`config.mk`:
```
export PLATFORM = ihp-sg13g2
export DESIGN_NAME = cordic_cos
export DESIGN_NICKNAME = d
export VERILOG_FILES = /design/src/rtl/cordic_pkg.sv /design/src/rtl/cordic_cos_stage.sv /design/src/rtl/cordic_cos.sv
export SDC_FILE = /design/constraint.sdc
export NUM_CORES = 1
export LEC_CHECK = 0
export BUFFER_PORTS_ARGS = -buffer_cell sg13g2_buf_2
export CAP_MARGIN = 30
export CORE_MARGIN = 22
export CORE_UTILIZATION = 43
export CTS_CLUSTER_SIZE = 5
export DETAILED_ROUTE_END_ITERATION = 16
export HOLD_SLACK_MARGIN = 0.15
export PLACE_DENSITY = 0.63
export SYNTH_ARGS = -nofsm -noshare
export SYNTH_HDL_FRONTEND = slang
export SYNTH_SLANG_ARGS = --single-unit
```
`constraint.sdc`:
```
create_clock -name clk -period 8.5 [get_ports clk]
set_clock_uncertainty 0.15 [all_clocks]
set_input_delay 0.425 -clock clk [delete_from_list [all_inputs] [get_ports clk]]
set_output_delay 0.425 -clock clk [all_outputs]
set_load 0.01 [all_outputs]
```
`src/rtl/cordic_pkg.sv`:
```
// Shared fixed-point constants, CORDIC gain/arctangent table generators and FSM states.
// Table values are built from 2^-40 scaled integers so they elaborate as constants.
package cordic_pkg;

  localparam int FRAC_BITS = 22;
  localparam int DATA_W    = 24;

  localparam int     TAB_S   = 40;
  localparam longint K_S40   = 64'sd667681663034;   // 0.6072529350 * 2^40
  localparam longint PI4_S40 = 64'sd863554413089;   // atan(1) * 2^40

  typedef enum logic [1:0] {
    ST_IDLE = 2'd0,
    ST_RUN  = 2'd1,
    ST_DONE = 2'd2
  } state_t;

  function automatic longint round_s40(input longint v, input int guard);
    int sh;
    sh = TAB_S - FRAC_BITS - guard;
    return (v + (64'sd1 <<< (sh - 32'sd1))) >>> sh;
  endfunction

  function automatic longint k_const(input int guard);
    return round_s40(K_S40, guard);
  endfunction

  // atan(2^-idx) by its Taylor series; idx >= 1 keeps the argument <= 0.5.
  function automatic longint atan_lut(input int idx, input int guard);
    longint acc;
    longint term;
    int     sh;
    acc = 64'sd0;
    if (idx == 32'sd0) begin
      acc = PI4_S40;
    end else begin
      for (int n = 0; n < 24; n++) begin
        sh = idx * (32'sd2 * n + 32'sd1);
        if (sh <= TAB_S) term = (64'sd1 <<< (TAB_S - sh)) / longint'(32'sd2 * n + 32'sd1);
        else             term = 64'sd0;
        if ((n % 32'sd2) == 32'sd1) acc = acc - term;
        else                        acc = acc + term;
      end
    end
    return round_s40(acc, guard);
  endfunction

endpackage

```
`src/rtl/cordic_cos_stage.sv`:
```
// One combinational CORDIC rotation-mode micro-rotation.
module cordic_stage #(
  parameter int W  = 26,
  parameter int CW = 4
) (
  input  logic [W-1:0]  x_in,
  input  logic [W-1:0]  y_in,
  input  logic [W-1:0]  z_in,
  input  logic [CW-1:0] iter,
  input  logic [W-1:0]  lut,
  output logic [W-1:0]  x_out,
  output logic [W-1:0]  y_out,
  output logic [W-1:0]  z_out
);

  logic signed [W-1:0] x_sh;
  logic signed [W-1:0] y_sh;

  // Rotate towards z = 0; a non-negative residual angle rotates positively.
  always_comb begin
    x_sh = $signed(x_in) >>> iter;
    y_sh = $signed(y_in) >>> iter;
    if (!z_in[W-1]) begin
      x_out = x_in - y_sh;
      y_out = y_in + x_sh;
      z_out = z_in - lut;
    end else begin
      x_out = x_in + y_sh;
      y_out = y_in - x_sh;
      z_out = z_in + lut;
    end
  end

endmodule

```
`src/rtl/cordic_cos.sv`:
```
// Iterative CORDIC cosine with start/done handshake, one micro-rotation per enabled clock.
// Optional sin_out port is enabled by defining CORDIC_SIN_EN.
module cordic_cos
  import cordic_pkg::*;
#(
  parameter int ITERS = 16,
  parameter int GUARD = 2
) (
  input  logic              clk,
  input  logic              reset,
  input  logic              clk_en,
  input  logic              start,
  input  logic [DATA_W-1:0] angle,
  output logic              busy,
  output logic              done,
  output logic [DATA_W-1:0] result
`ifdef CORDIC_SIN_EN
  ,
  output logic [DATA_W-1:0] sin_out
`endif
);

  localparam int W  = DATA_W + GUARD;
  localparam int CW = $clog2(ITERS);

  localparam logic [W-1:0]        K_INIT    = W'(k_const(GUARD));
  localparam logic signed [W-1:0] ONE_W     = W'(64'sd4194304);
  localparam logic signed [W-1:0] ONE_NEG_W = -ONE_W;

  state_t        state;
  state_t        state_next;
  logic [W-1:0]  x;
  logic [W-1:0]  y;
  logic [W-1:0]  z;
  logic [CW-1:0] iter;
  logic [W-1:0]  x_n;
  logic [W-1:0]  y_n;
  logic [W-1:0]  z_n;
  logic [W-1:0]  lut_tab [ITERS];
  logic          last_iter;

  for (genvar g = 0; g < ITERS; g++) begin : g_lut
    assign lut_tab[g] = W'(atan_lut(g, GUARD));
  end

  assign last_iter = (iter == CW'(ITERS - 1));

  cordic_stage #(.W(W), .CW(CW)) u_stage (
    .x_in  (x),
    .y_in  (y),
    .z_in  (z),
    .iter  (iter),
    .lut   (lut_tab[iter]),
    .x_out (x_n),
    .y_out (y_n),
    .z_out (z_n)
  );

  // Drop guard bits and clamp to +1.0 (and -1.0 when both is set).
  function automatic logic [DATA_W-1:0] clamp_out(input logic [W-1:0] v, input logic both);
    logic signed [W-1:0] t;
    t = $signed(v) >>> GUARD;
    if (t > ONE_W)                   return DATA_W'(24'h400000);
    else if (both && (t < ONE_NEG_W)) return DATA_W'(24'hC00000);
    else                             return t[DATA_W-1:0];
  endfunction

  // FSM state register.
  always_ff @(posedge clk) begin
    if (reset)       state <= ST_IDLE;
    else if (clk_en) state <= state_next;
  end

  // Next-state logic; start is only honoured outside RUN.
  always_comb begin
    state_next = state;
    case (state)
      ST_IDLE: if (start) state_next = ST_RUN;  else state_next = ST_IDLE;
      ST_RUN:  if (last_iter) state_next = ST_DONE; else state_next = ST_RUN;
      ST_DONE: if (start) state_next = ST_RUN;  else state_next = ST_IDLE;
      default: state_next = ST_IDLE;
    endcase
  end

  // Datapath, counter and registered outputs.
  always_ff @(posedge clk) begin
    if (reset) begin
      x      <= '0;
      y      <= '0;
      z      <= '0;
      iter   <= '0;
      busy   <= 1'b0;
      done   <= 1'b0;
      result <= '0;
`ifdef CORDIC_SIN_EN
      sin_out <= '0;
`endif
    end else if (clk_en) begin
      case (state)
        ST_RUN: begin
          x    <= x_n;
          y    <= y_n;
          z    <= z_n;
          iter <= iter + CW'(1'b1);
          if (last_iter) begin
            busy   <= 1'b0;
            done   <= 1'b1;
            result <= clamp_out(x_n, 1'b0);
`ifdef CORDIC_SIN_EN
            sin_out <= clamp_out(y_n, 1'b1);
`endif
          end
        end
        default: begin
          done <= 1'b0;
          if (start) begin
            x    <= K_INIT;
            y    <= '0;
            z    <= {angle, {GUARD{1'b0}}};
            iter <= '0;
            busy <= 1'b1;
          end
        end
      endcase
    end
  end

endmodule

```
==> run metrics, run 1 <==
gr ovfl total 0; share of cells above drive strength 1 3.715%; number of max-cap violations 0; Hold Crit Start result[4]; clk buf depth 2; later-pin clock latency in the skew report 310 ps; Final Hold Vio Count 0; cell family with the largest share of critical-path delay buffers and inverters; Num CTS Buffers 17; Wirelength per Cell 28.07 um; Yosys top cell by area dfrbpq_1; Synth cell types 40; worst hold endpoint result[4]; kind of critical path reg2reg; Buf/Inv on CP 9; drt pass-1 iters 6; multi-input logic area 18,700 um2; post-synthesis cell count 2,193; Sum Neg Setup Slack 0 ps; core area between 60,000 and 70,000 um2; Largest stage delay, worst path 420 ps; worst vdd ir 2.173 mV; failing checks fanout limit; Synth top area share 19.71%; Hold Path Class reg2reg; Worst Slack Setup Final 2729 ps; overall global routing resource usage 9.422%; vias in the first global route 14,980; crit path launch type register; post-layout min period between 5000 and 6000 ps; crit path capture type register; Placer Congestion 0.5161; n_diodes 0; CTS sink count 110; Finish-stage setup viols 0; PD cells 65.59 nW/um2; vias per cell 6.874; # IOs 54; critical path data arrival time 5810 ps; root buf cell buf_8; top_reg_cell synth dfrbpq_1; Detail Route Antenna Nets 0; Worst-path clk slew 30 ps; Worst path slowest cell a221oi_1; DRC violations left 0; sequential cell area 5389 um2; leak pwr 2271 nW; post-synthesis average cell area 12.47 um2; crit share post-route 67.89%; status complete, but fails checks; die width 296.2 um; reg2reg end result[5]; register area share after synthesis 19.71%; max-fanout violation count 1; chip height 296.2 um; WL Metal3 ~27 mm; CP most frequent cell buf_1; initial antenna violation count 0; Final Max Tran Viols 0; flops & latches, synth 110; Metal4 Wirelength approximately 3.9 mm; initial DRC count 1,198; Total Wirelength 64.23 mm; TritonCTS clock tree done; PortBufs 53; CTS H-tree depth 4; Post-DP HPWL between 50 and 60 mm; count leader, synth nor2_1; FF-to-FF path depth 28; first-pass GRT wire length 100.4 mm; Die Area 87,710 um2; fillers 3,959; Hold WS 144.9 ps; top cells by count, synth 221 x nor2_1, 208 x o21ai_1, 203 x nand2_1; DP Worst Slack 2899 ps; CP required ~8500 ps; Syn. warnings 1; wl on Metal2 32.63 mm; FMAX 173.3 MHz; row count 66; Netlist Area Pre-Place ~27,000 um2; launch point of the worst reg-to-reg path iter[1]; nets 2,316; Worst Tran Pin Value 590.5 ps; largest net degree at the start of global routing 17; WHS Path Cells 2; r2r setup slk around 2700 ps; relative slew slack 76.45%; # Taps 0; CP Max Fanout 8; top post-synthesis cells by area dfrbpq_1 20%, o21ai_1 6.9%, mux2_1 6.8%; Initial Util 43.49%; Area Overhead vs Synth 3.238%; RSZ-0062 raised after global routing false; vias 15,730
[worst register-to-register path, delay by kind of cell (launching register included)]
kind	cells	stage delay, ps
buf+inv	9	1840
compound gates	10	1660
simple gates	8	1580
mux	1	220
flops	1	200
[cell usage in the layout (no fill, tap or decap), types with 16 or more instances in the layout]
cell / instances
mux4_1: 41
mux2_1: 103
nor2b_1: 32
nand3b_1: 16
dfrbpq_1: 110
buf_2: 53
nor4_1: 33
nand3_1: 78
nand2_1: 203
nor3_1: 74
or2_1: 36
nand4_1: 34
buf_1: 200
nor2_1: 221
or3_1: 17
xor2_1: 28
xnor2_1: 117
and2_1: 55
tiehi: 110
a21oi_1: 153
a21o_1: 46
nand2b_1: 46
buf_16: 16
and3_1: 19
a221oi_1: 53
inv_1: 75
a22oi_1: 58
o21ai_1: 208
[registers in the layout (all words and copies together), names as in the netlist]
signal  count
iter        4
done        1
state       2
y          26
x          26
busy        1
result     24
z          26
[per-stage QoR]
stage / std cells / util [%] / total power, mW / area [um2]
after floorplan: 2302 / - / 1.290 / 28130
after global placement: 2255 / 43.33 / 1.377 / 27240
after detailed placement: 2255 / 43.33 / 1.393 / 27240
after CTS: 2288 / 44.90 / 1.853 / 28230
after global routing: 2288 / 44.90 / 1.946 / 28230
final: 2288 / 44.90 / 1.851 / 28230
[cell families after synthesis]
logic type,after synthesis,synth area share (%)
buffers and inverters,376,11.87
AOI/OAI and AO/OA,520,19.34
other,1,0.02654
and+or+nand+nor,897,28.81
xor gates and xnor gates,145,7.698
muxes,144,12.55
DFF,110,19.71
[worst max path at each step]
stage            start   endpoint  cells after the start
5_1_grt        iter[1]  result[1]                     28
2_1_floorplan  iter[1]      y[24]                     29
3_3_place_gp   iter[1]  result[3]                     27
4_1_cts        iter[1]  result[5]                     28
3_5_place_dp   iter[1]  result[5]                     28
6_report       iter[1]  result[5]                     28
[repair_timing]
action                    CTS  global route
hold buffers               14             0
setup buffers               0             0
gates resized for setup     0             0
hold endpoints to repair   15             0
[where the power goes]
part | switching [mW] | internal (mW)
registers | 0.0249 | 0.731
clock network | 0.168 | 0.283
logic | 0.389 | 0.254
total | 0.581 | 1.27
[layer usage]
metal | vias up | share of wire, % | global-route usage, %
Metal5 | - | 0.39 | 0.05432
Metal4 | 24 | 6.1 | 0.3753
Metal3 | 641 | 43 | 14.52
Metal2 | 7275 | 51 | 23.74
Metal1 | 7787 | - | -
[area by class of cell]
class,instances,share of cell area (%)
clock buffers,17,2.655
clock inverters,2,0.03857
inverters,76,1.485
multi-input cells,1706,66.25
flip-flops and latches,110,19.09
tie cells,110,2.828
repair buffers,267,7.655
Note: power is estimated with default switching activity, not from simulation.
==> inputs of run 2 (changes only) <==
Clock period 8.5 ns to 6 ns, I/O delays scaled along.
==> run metrics, run 2 (synthesized netlist as in run 1, its figures left out) <==
Hold Path Class reg2reg; nets 2,343 (+1.2%); Sum Neg Setup Slack 0 ps (unchanged); Area Overhead vs Synth 4.871%; worst hold endpoint result[11]; status complete, but fails checks; r2r setup slk 680 ps (-2050 ps); WL Metal3 27.73 mm (+1.2%); # Taps 0 (unchanged); Clk pwr share 24.3% (about the same); Initial Util 43.49% (unchanged); Final Hold Vio Count 0 (unchanged); Final Max Tran Viols 0 (unchanged); TritonCTS clock tree done; max-fanout violation count 1 (unchanged); reg2reg end result[3]; CTS sink count 110 (unchanged); crit share post-route 88.64% (+21 points); Final Util 45.61% (+0.71 points); overall global routing resource usage 9.407% (-0.015 points); relative slew slack 77.34% (+0.89 points); dpl cell area 27,250 um2 (about the same); DRC violations left 0 (unchanged); Largest regs x (26), y (26), z (26); worst vdd ir 3.752 mV (+73%); vias 15,780 (+0.34%); Resized Gates After CTS 0 (unchanged); CP Max Fanout 8 (unchanged); FF-to-FF path depth 25 (-11%); Num CTS Buffers 17 (unchanged); Detail Route Antenna Nets 0 (unchanged); most common cell after layout, fill and taps aside nor2_1; crit path launch type register; Setup Fix Bufs, Post-CTS 0 (unchanged); crit path capture type register; Finish-stage setup viols 0 (unchanged); most frequent cells in the layout 221 x nor2_1, 208 x o21ai_1, 203 x nand2_1, 197 x buf_1, 153 x a21oi_1; PD cells 91.67 nW/um2 (+40%); Tot Pwr 2.629 mW (+42%); later-pin clock latency in the skew report 310 ps (about the same); critical path data arrival time 5360 ps (-450 ps); row count 66 (unchanged); initial DRC count 1,009 (-16%); share of cells above drive strength 1 3.801% (+0.086 points); Metal4 Wirelength 3.864 mm (-2.1%); cell count after placement 2,255 (unchanged); chip height 296.2 um (unchanged); Worst Slack Setup Final 681.7 ps (-2047 ps); Layout Cells excl Fill 2,315 (+1.2%); FMAX 188.0 MHz (+8.5%); launch point of the worst reg-to-reg path iter[1]; Internal Power 1.806 mW (+42%); die width 296.2 um (unchanged); Hold Crit Start result[11]; Flop pwr share 40.8% (about the same); Wirelength per Cell 27.71 um (-1.3%); wl on Metal2 32.51 mm (-0.37%); PortBufs 53 (unchanged); clk buf depth 2 (unchanged); Hold WS 142.7 ps (-2.138 ps); Post-DP HPWL 51.79 mm (-0.79%); core area 62,870 um2 (unchanged); leak pwr 2249 nW (-0.96%); logic gate share of total power 34.9% (+0.2 points); initial antenna violation count 0 (unchanged); # IOs 54 (unchanged); drt pass-1 iters 5 (-1); CTS H-tree depth 4 (unchanged); vias in the first global route 14,930 (-0.31%); kind of critical path reg2reg; Worst-path clk slew 30 ps (about the same); first-pass GRT wire length 99.96 mm (-0.42%); switching pwr 0.8202 mW (+41%); Worst Tran Pin Value 568.1 ps (-22.36 ps); Total Wirelength 64.16 mm (-0.12%); Placer Congestion 0.5196 (+0.68%); root buf cell buf_8; vias per cell 6.817 (-0.83%); number of max-cap violations 0 (unchanged); post-layout min period 5318 ps (-452.6 ps); largest net degree at the start of global routing 17 (unchanged); gr ovfl total 0 (unchanged); WHS Path Cells 2 (unchanged); fin area 28,670 um2 (+1.6%); CTS Hold Bufs 41 (+27); RSZ-0062 raised after global routing false; n_diodes 0 (unchanged); DP Worst Slack 795.3 ps (-2104 ps); Switching Share 31.20% (-0.19 points); CP required 6040 ps (-2500 ps); Die Area 87,710 um2 (unchanged); failing checks fanout limit
## run 2: cell count changes in the layout (fill, tap and decap cells not counted), sizes merged
cell / delta
dlygate4sd3: +27
## run 2: power by group through the flow
stage | Sequential, mW | Combinational [mW] | Clock (mW)
2_1_floorplan | 1.05 | 0.776 | 0
3_3_place_gp | 1.08 | 0.871 | 0
3_5_place_dp | 1.08 | 0.889 | 0
4_1_cts | 1.07 | 0.906 | 0.659
5_1_grt | 1.08 | 1.01 | 0.682
6_report | 1.07 | 0.917 | 0.640
## run 2: layout make-up
class                           instances  area, um2
Fill cell                            3916      34190
Tie cell                              110      798.3
Sequential cell                       110       5389
Clock inverter                          2      10.89
Timing Repair Buffer                  294       2607
Multi-Input combinational cell       1706      18700
Inverter                               76      419.1
Clock buffer                           17      749.3
## run 2: worst max path at each step
stage,cells after the start,startpoint,end
after floorplan,29,iter[1],y[24]
after global placement,25,iter[1],result[3]
after detailed placement,25,iter[1],result[5]
after CTS,25,iter[1],result[5]
after global routing,25,iter[1],result[5]
final,25,iter[1],result[3]
## run 2: critical path, stage by stage, from the launching register on
cell and delay (ps):
dfrbpq_1 260, buf_2 200, buf_1 240, buf_1 250
mux2_1 220, mux4_1 220, or3_1 220, a221oi_1 430
nand3b_1 410, buf_1 200, o21ai_1 110, and4_1 190
nand4_1 120, a21o_1 150, o21ai_1 40, nand2_1 160
o21ai_1 150, nand4_1 270, a221oi_1 240, o21ai_1 170
a22oi_1 100, or2_1 110, buf_1 170, buf_1 210
nor3_1 90, a21o_1 110
## run 2: routing by layer
layer	part of all wire, %	vias up	track usage [%]
Metal1	-	7851	-
Metal2	51	7303	23.77
Metal3	43	619	14.55
Metal4	6.0	8	0.3070
Metal5	0.086	-	0
==> inputs of run 3 (changes only) <==
Settings changed: CORE_UTILIZATION 43 to 35, PLACE_DENSITY 0.63 to 0.54.
==> run metrics, run 3 (synthesized netlist as in run 1, its figures left out) <==
status complete, but fails checks; failing checks fanout limit; largest net degree at the start of global routing 17 (unchanged); Final Hold Vio Count 0 (unchanged); CTS Hold Bufs 32 (-22%); CP Max Fanout 8 (unchanged); most frequent cells in the layout 221 x nor2_1, 208 x o21ai_1, 203 x nand2_1, 197 x buf_1, 153 x a21oi_1; Switching Share 31.21% (about the same); die width 323.5 um (+9.2%); Num CTS Buffers 17 (unchanged); row count 73 (+11%); Internal Power 1.812 mW (+0.35%); root buf cell buf_16; overall global routing resource usage 8.363% (-1.0 points); Resized Gates After CTS 0 (unchanged); worst vdd ir 1.858 mV (-50%); reg2reg end result[0]; PD cells 92.50 nW/um2 (+0.91%); vias per cell 6.706 (-1.6%); initial antenna violation count 0 (unchanged); Die Area 104,700 um2 (+19%); post-layout min period 5249 ps (-69.23 ps); WHS Path Cells 2 (unchanged); Setup Fix Bufs, Post-CTS 0 (unchanged); drt pass-1 iters 5 (unchanged); Detail Route Antenna Nets 0 (unchanged); n_diodes 0 (unchanged); CTS sink count 110 (unchanged); most common cell after layout, fill and taps aside nor2_1; logic gate share of total power 34.7% (-0.2 points); clk buf depth 2 (unchanged); Worst Slack Setup Final 750.9 ps (+69.23 ps); relative slew slack 71.94% (-5.4 points); crit path capture type register; Total Wirelength 66.49 mm (+3.6%); later-pin clock latency in the skew report 240 ps (-70 ps); launch point of the worst reg-to-reg path iter[1]; Clk pwr share 24.7% (+0.4 points); FMAX 190.5 MHz (+1.3%); Flop pwr share 40.6% (-0.2 points); vias 15,450 (-2.1%); vias in the first global route 15,250 (+2.1%); Metal2 Use GR 20.44% (-3.3 points); Placer Congestion 0.5141 (-1.1%); critical path data arrival time 5220 ps (-140 ps); gr busiest metal Metal2; Hold Crit Start result[12]; Worst Tran Pin Value 703.5 ps (+135.4 ps); DP Worst Slack 845.1 ps (+49.80 ps); Final Max Tran Viols 0 (unchanged); Metal4 Resource Use GR 0.1236% (-0.18 points); first-pass GRT wire length 103.3 mm (+3.3%); share of cells above drive strength 1 3.733% (-0.069 points); Wirelength per Cell 28.86 um (+4.1%); r2r setup slk 750 ps (+70 ps); crit path launch type register; DRC violations left 0 (unchanged); leak pwr 3129 nW (+39%); crit share post-route 87.49% (-1.2 points); fillers 5,102 (+30%); nets 2,332 (-0.47%); chip height 323.5 um (+9.2%); Initial Util 35.47% (-8.0 points); worst hold endpoint result[12]; Finish-stage setup viols 0 (unchanged); FF-to-FF path depth 24 (-4.0%); Post-DP HPWL 54.34 mm (+4.9%); CTS H-tree depth 4 (unchanged); Sum Neg Setup Slack 0 ps (unchanged); # IOs 54 (unchanged); GR Util Metal3 13.58% (-0.96 points); # Taps 0 (unchanged); kind of critical path reg2reg; core area 77,090 um2 (+23%); Largest regs x (26), y (26), z (26); PortBufs 53 (unchanged); max-fanout violation count 1 (unchanged); Area Overhead vs Synth 4.346%; Hold Path Class reg2reg; CP required 5970 ps (-70 ps); Worst-path clk slew 30 ps (about the same); initial DRC count 978 (-3.1%); TritonCTS clock tree done; number of max-cap violations 0 (unchanged); gr ovfl total 0 (unchanged); RSZ-0062 raised after global routing false; switching pwr 0.8238 mW (+0.44%)
==> run 3: cell types whose count changed in the layout (fill, tap and decap cells not counted), sizes merged <==
cell | previous run | this run
dlygate4sd3 | 41 | 32
buf | 270 | 268
==> run 3: routing by layer <==
layer | wire length (um) | share of wire, % | vias to the layer above
Metal1 | - | - | 7807
Metal2 | 33830 | 51 | 7163
Metal3 | 29740 | 45 | 474
Metal4 | 2882 | 4.3 | 7
Metal5 | 33 | 0.050 | -
==> run 3: cell type report <==
type / instances / area (um2) / area share (%)
tie cells: 110 / 798.3 / 2.798
inverters: 76 / 419.1 / 1.469
multi-input cells: 1706 / 18700 / 65.55
clock buffers: 17 / 771.1 / 2.703
clock inverters: 2 / 10.89 / 0.03816
flip-flops and latches: 110 / 5389 / 18.89
repair buffers: 283 / 2442 / 8.560
==> run 3: power groups by stage <==
| stage | combinational [mW] | sequential, mW | clock (mW) |
|---|---|---|---|
| 2_1_floorplan | 0.776 | 1.05 | 0 |
| 3_3_place_gp | 0.882 | 1.08 | 0 |
| 3_5_place_dp | 0.896 | 1.08 | 0 |
| 4_1_cts | 0.909 | 1.07 | 0.667 |
| 5_1_grt | 1.01 | 1.08 | 0.698 |
| 6_report | 0.916 | 1.07 | 0.651 |
==> run 3: worst max-delay path by stage <==
stage | start | endpoint | slack (ps) | depth (start not counted)
floorplan | iter[1] | y[24] | 2240 | 29
global route | iter[1] | y[24] | 380 | 23
finish | iter[1] | result[0] | 750 | 24
CTS | iter[1] | result[5] | 830 | 24
global placement | iter[1] | result[0] | 990 | 24
detailed placement | iter[1] | result[0] | 850 | 24
==> run 3: critical path, cell delays in order (launching register included) <==
cell	delay [ps]
dfrbpq_1	230
buf_1	220
buf_2	210
buf_1	240
mux2_1	230
mux4_1	210
or3_1	220
a221oi_1	390
nand3b_1	360
nand4_1	150
nand3_1	100
nor3_1	280
nor4_1	130
nor4_1	240
a21oi_2	110
o21ai_1	140
nand4_1	270
a221oi_1	260
o21ai_1	180
a22oi_1	120
or2_1	110
buf_1	170
buf_1	210
nor3_1	80
a21o_1	110
==> run 3: per-stage QoR <==
step / hold slack, ps / area, um2 / std cells / total power [mW] / util [%]
6_report: 141.5 / 28530 / 2304 / 2.639 / 37.01
5_1_grt: 164.2 / 28530 / 2304 / 2.790 / 37.01
4_1_cts: 150.0 / 28530 / 2304 / 2.648 / 37.01
3_5_place_dp: 127.0 / 27230 / 2253 / 1.978 / 35.32
3_3_place_gp: 122.6 / 27230 / 2253 / 1.962 / 35.32
2_1_floorplan: 137.2 / 28130 / 2302 / 1.827 / -
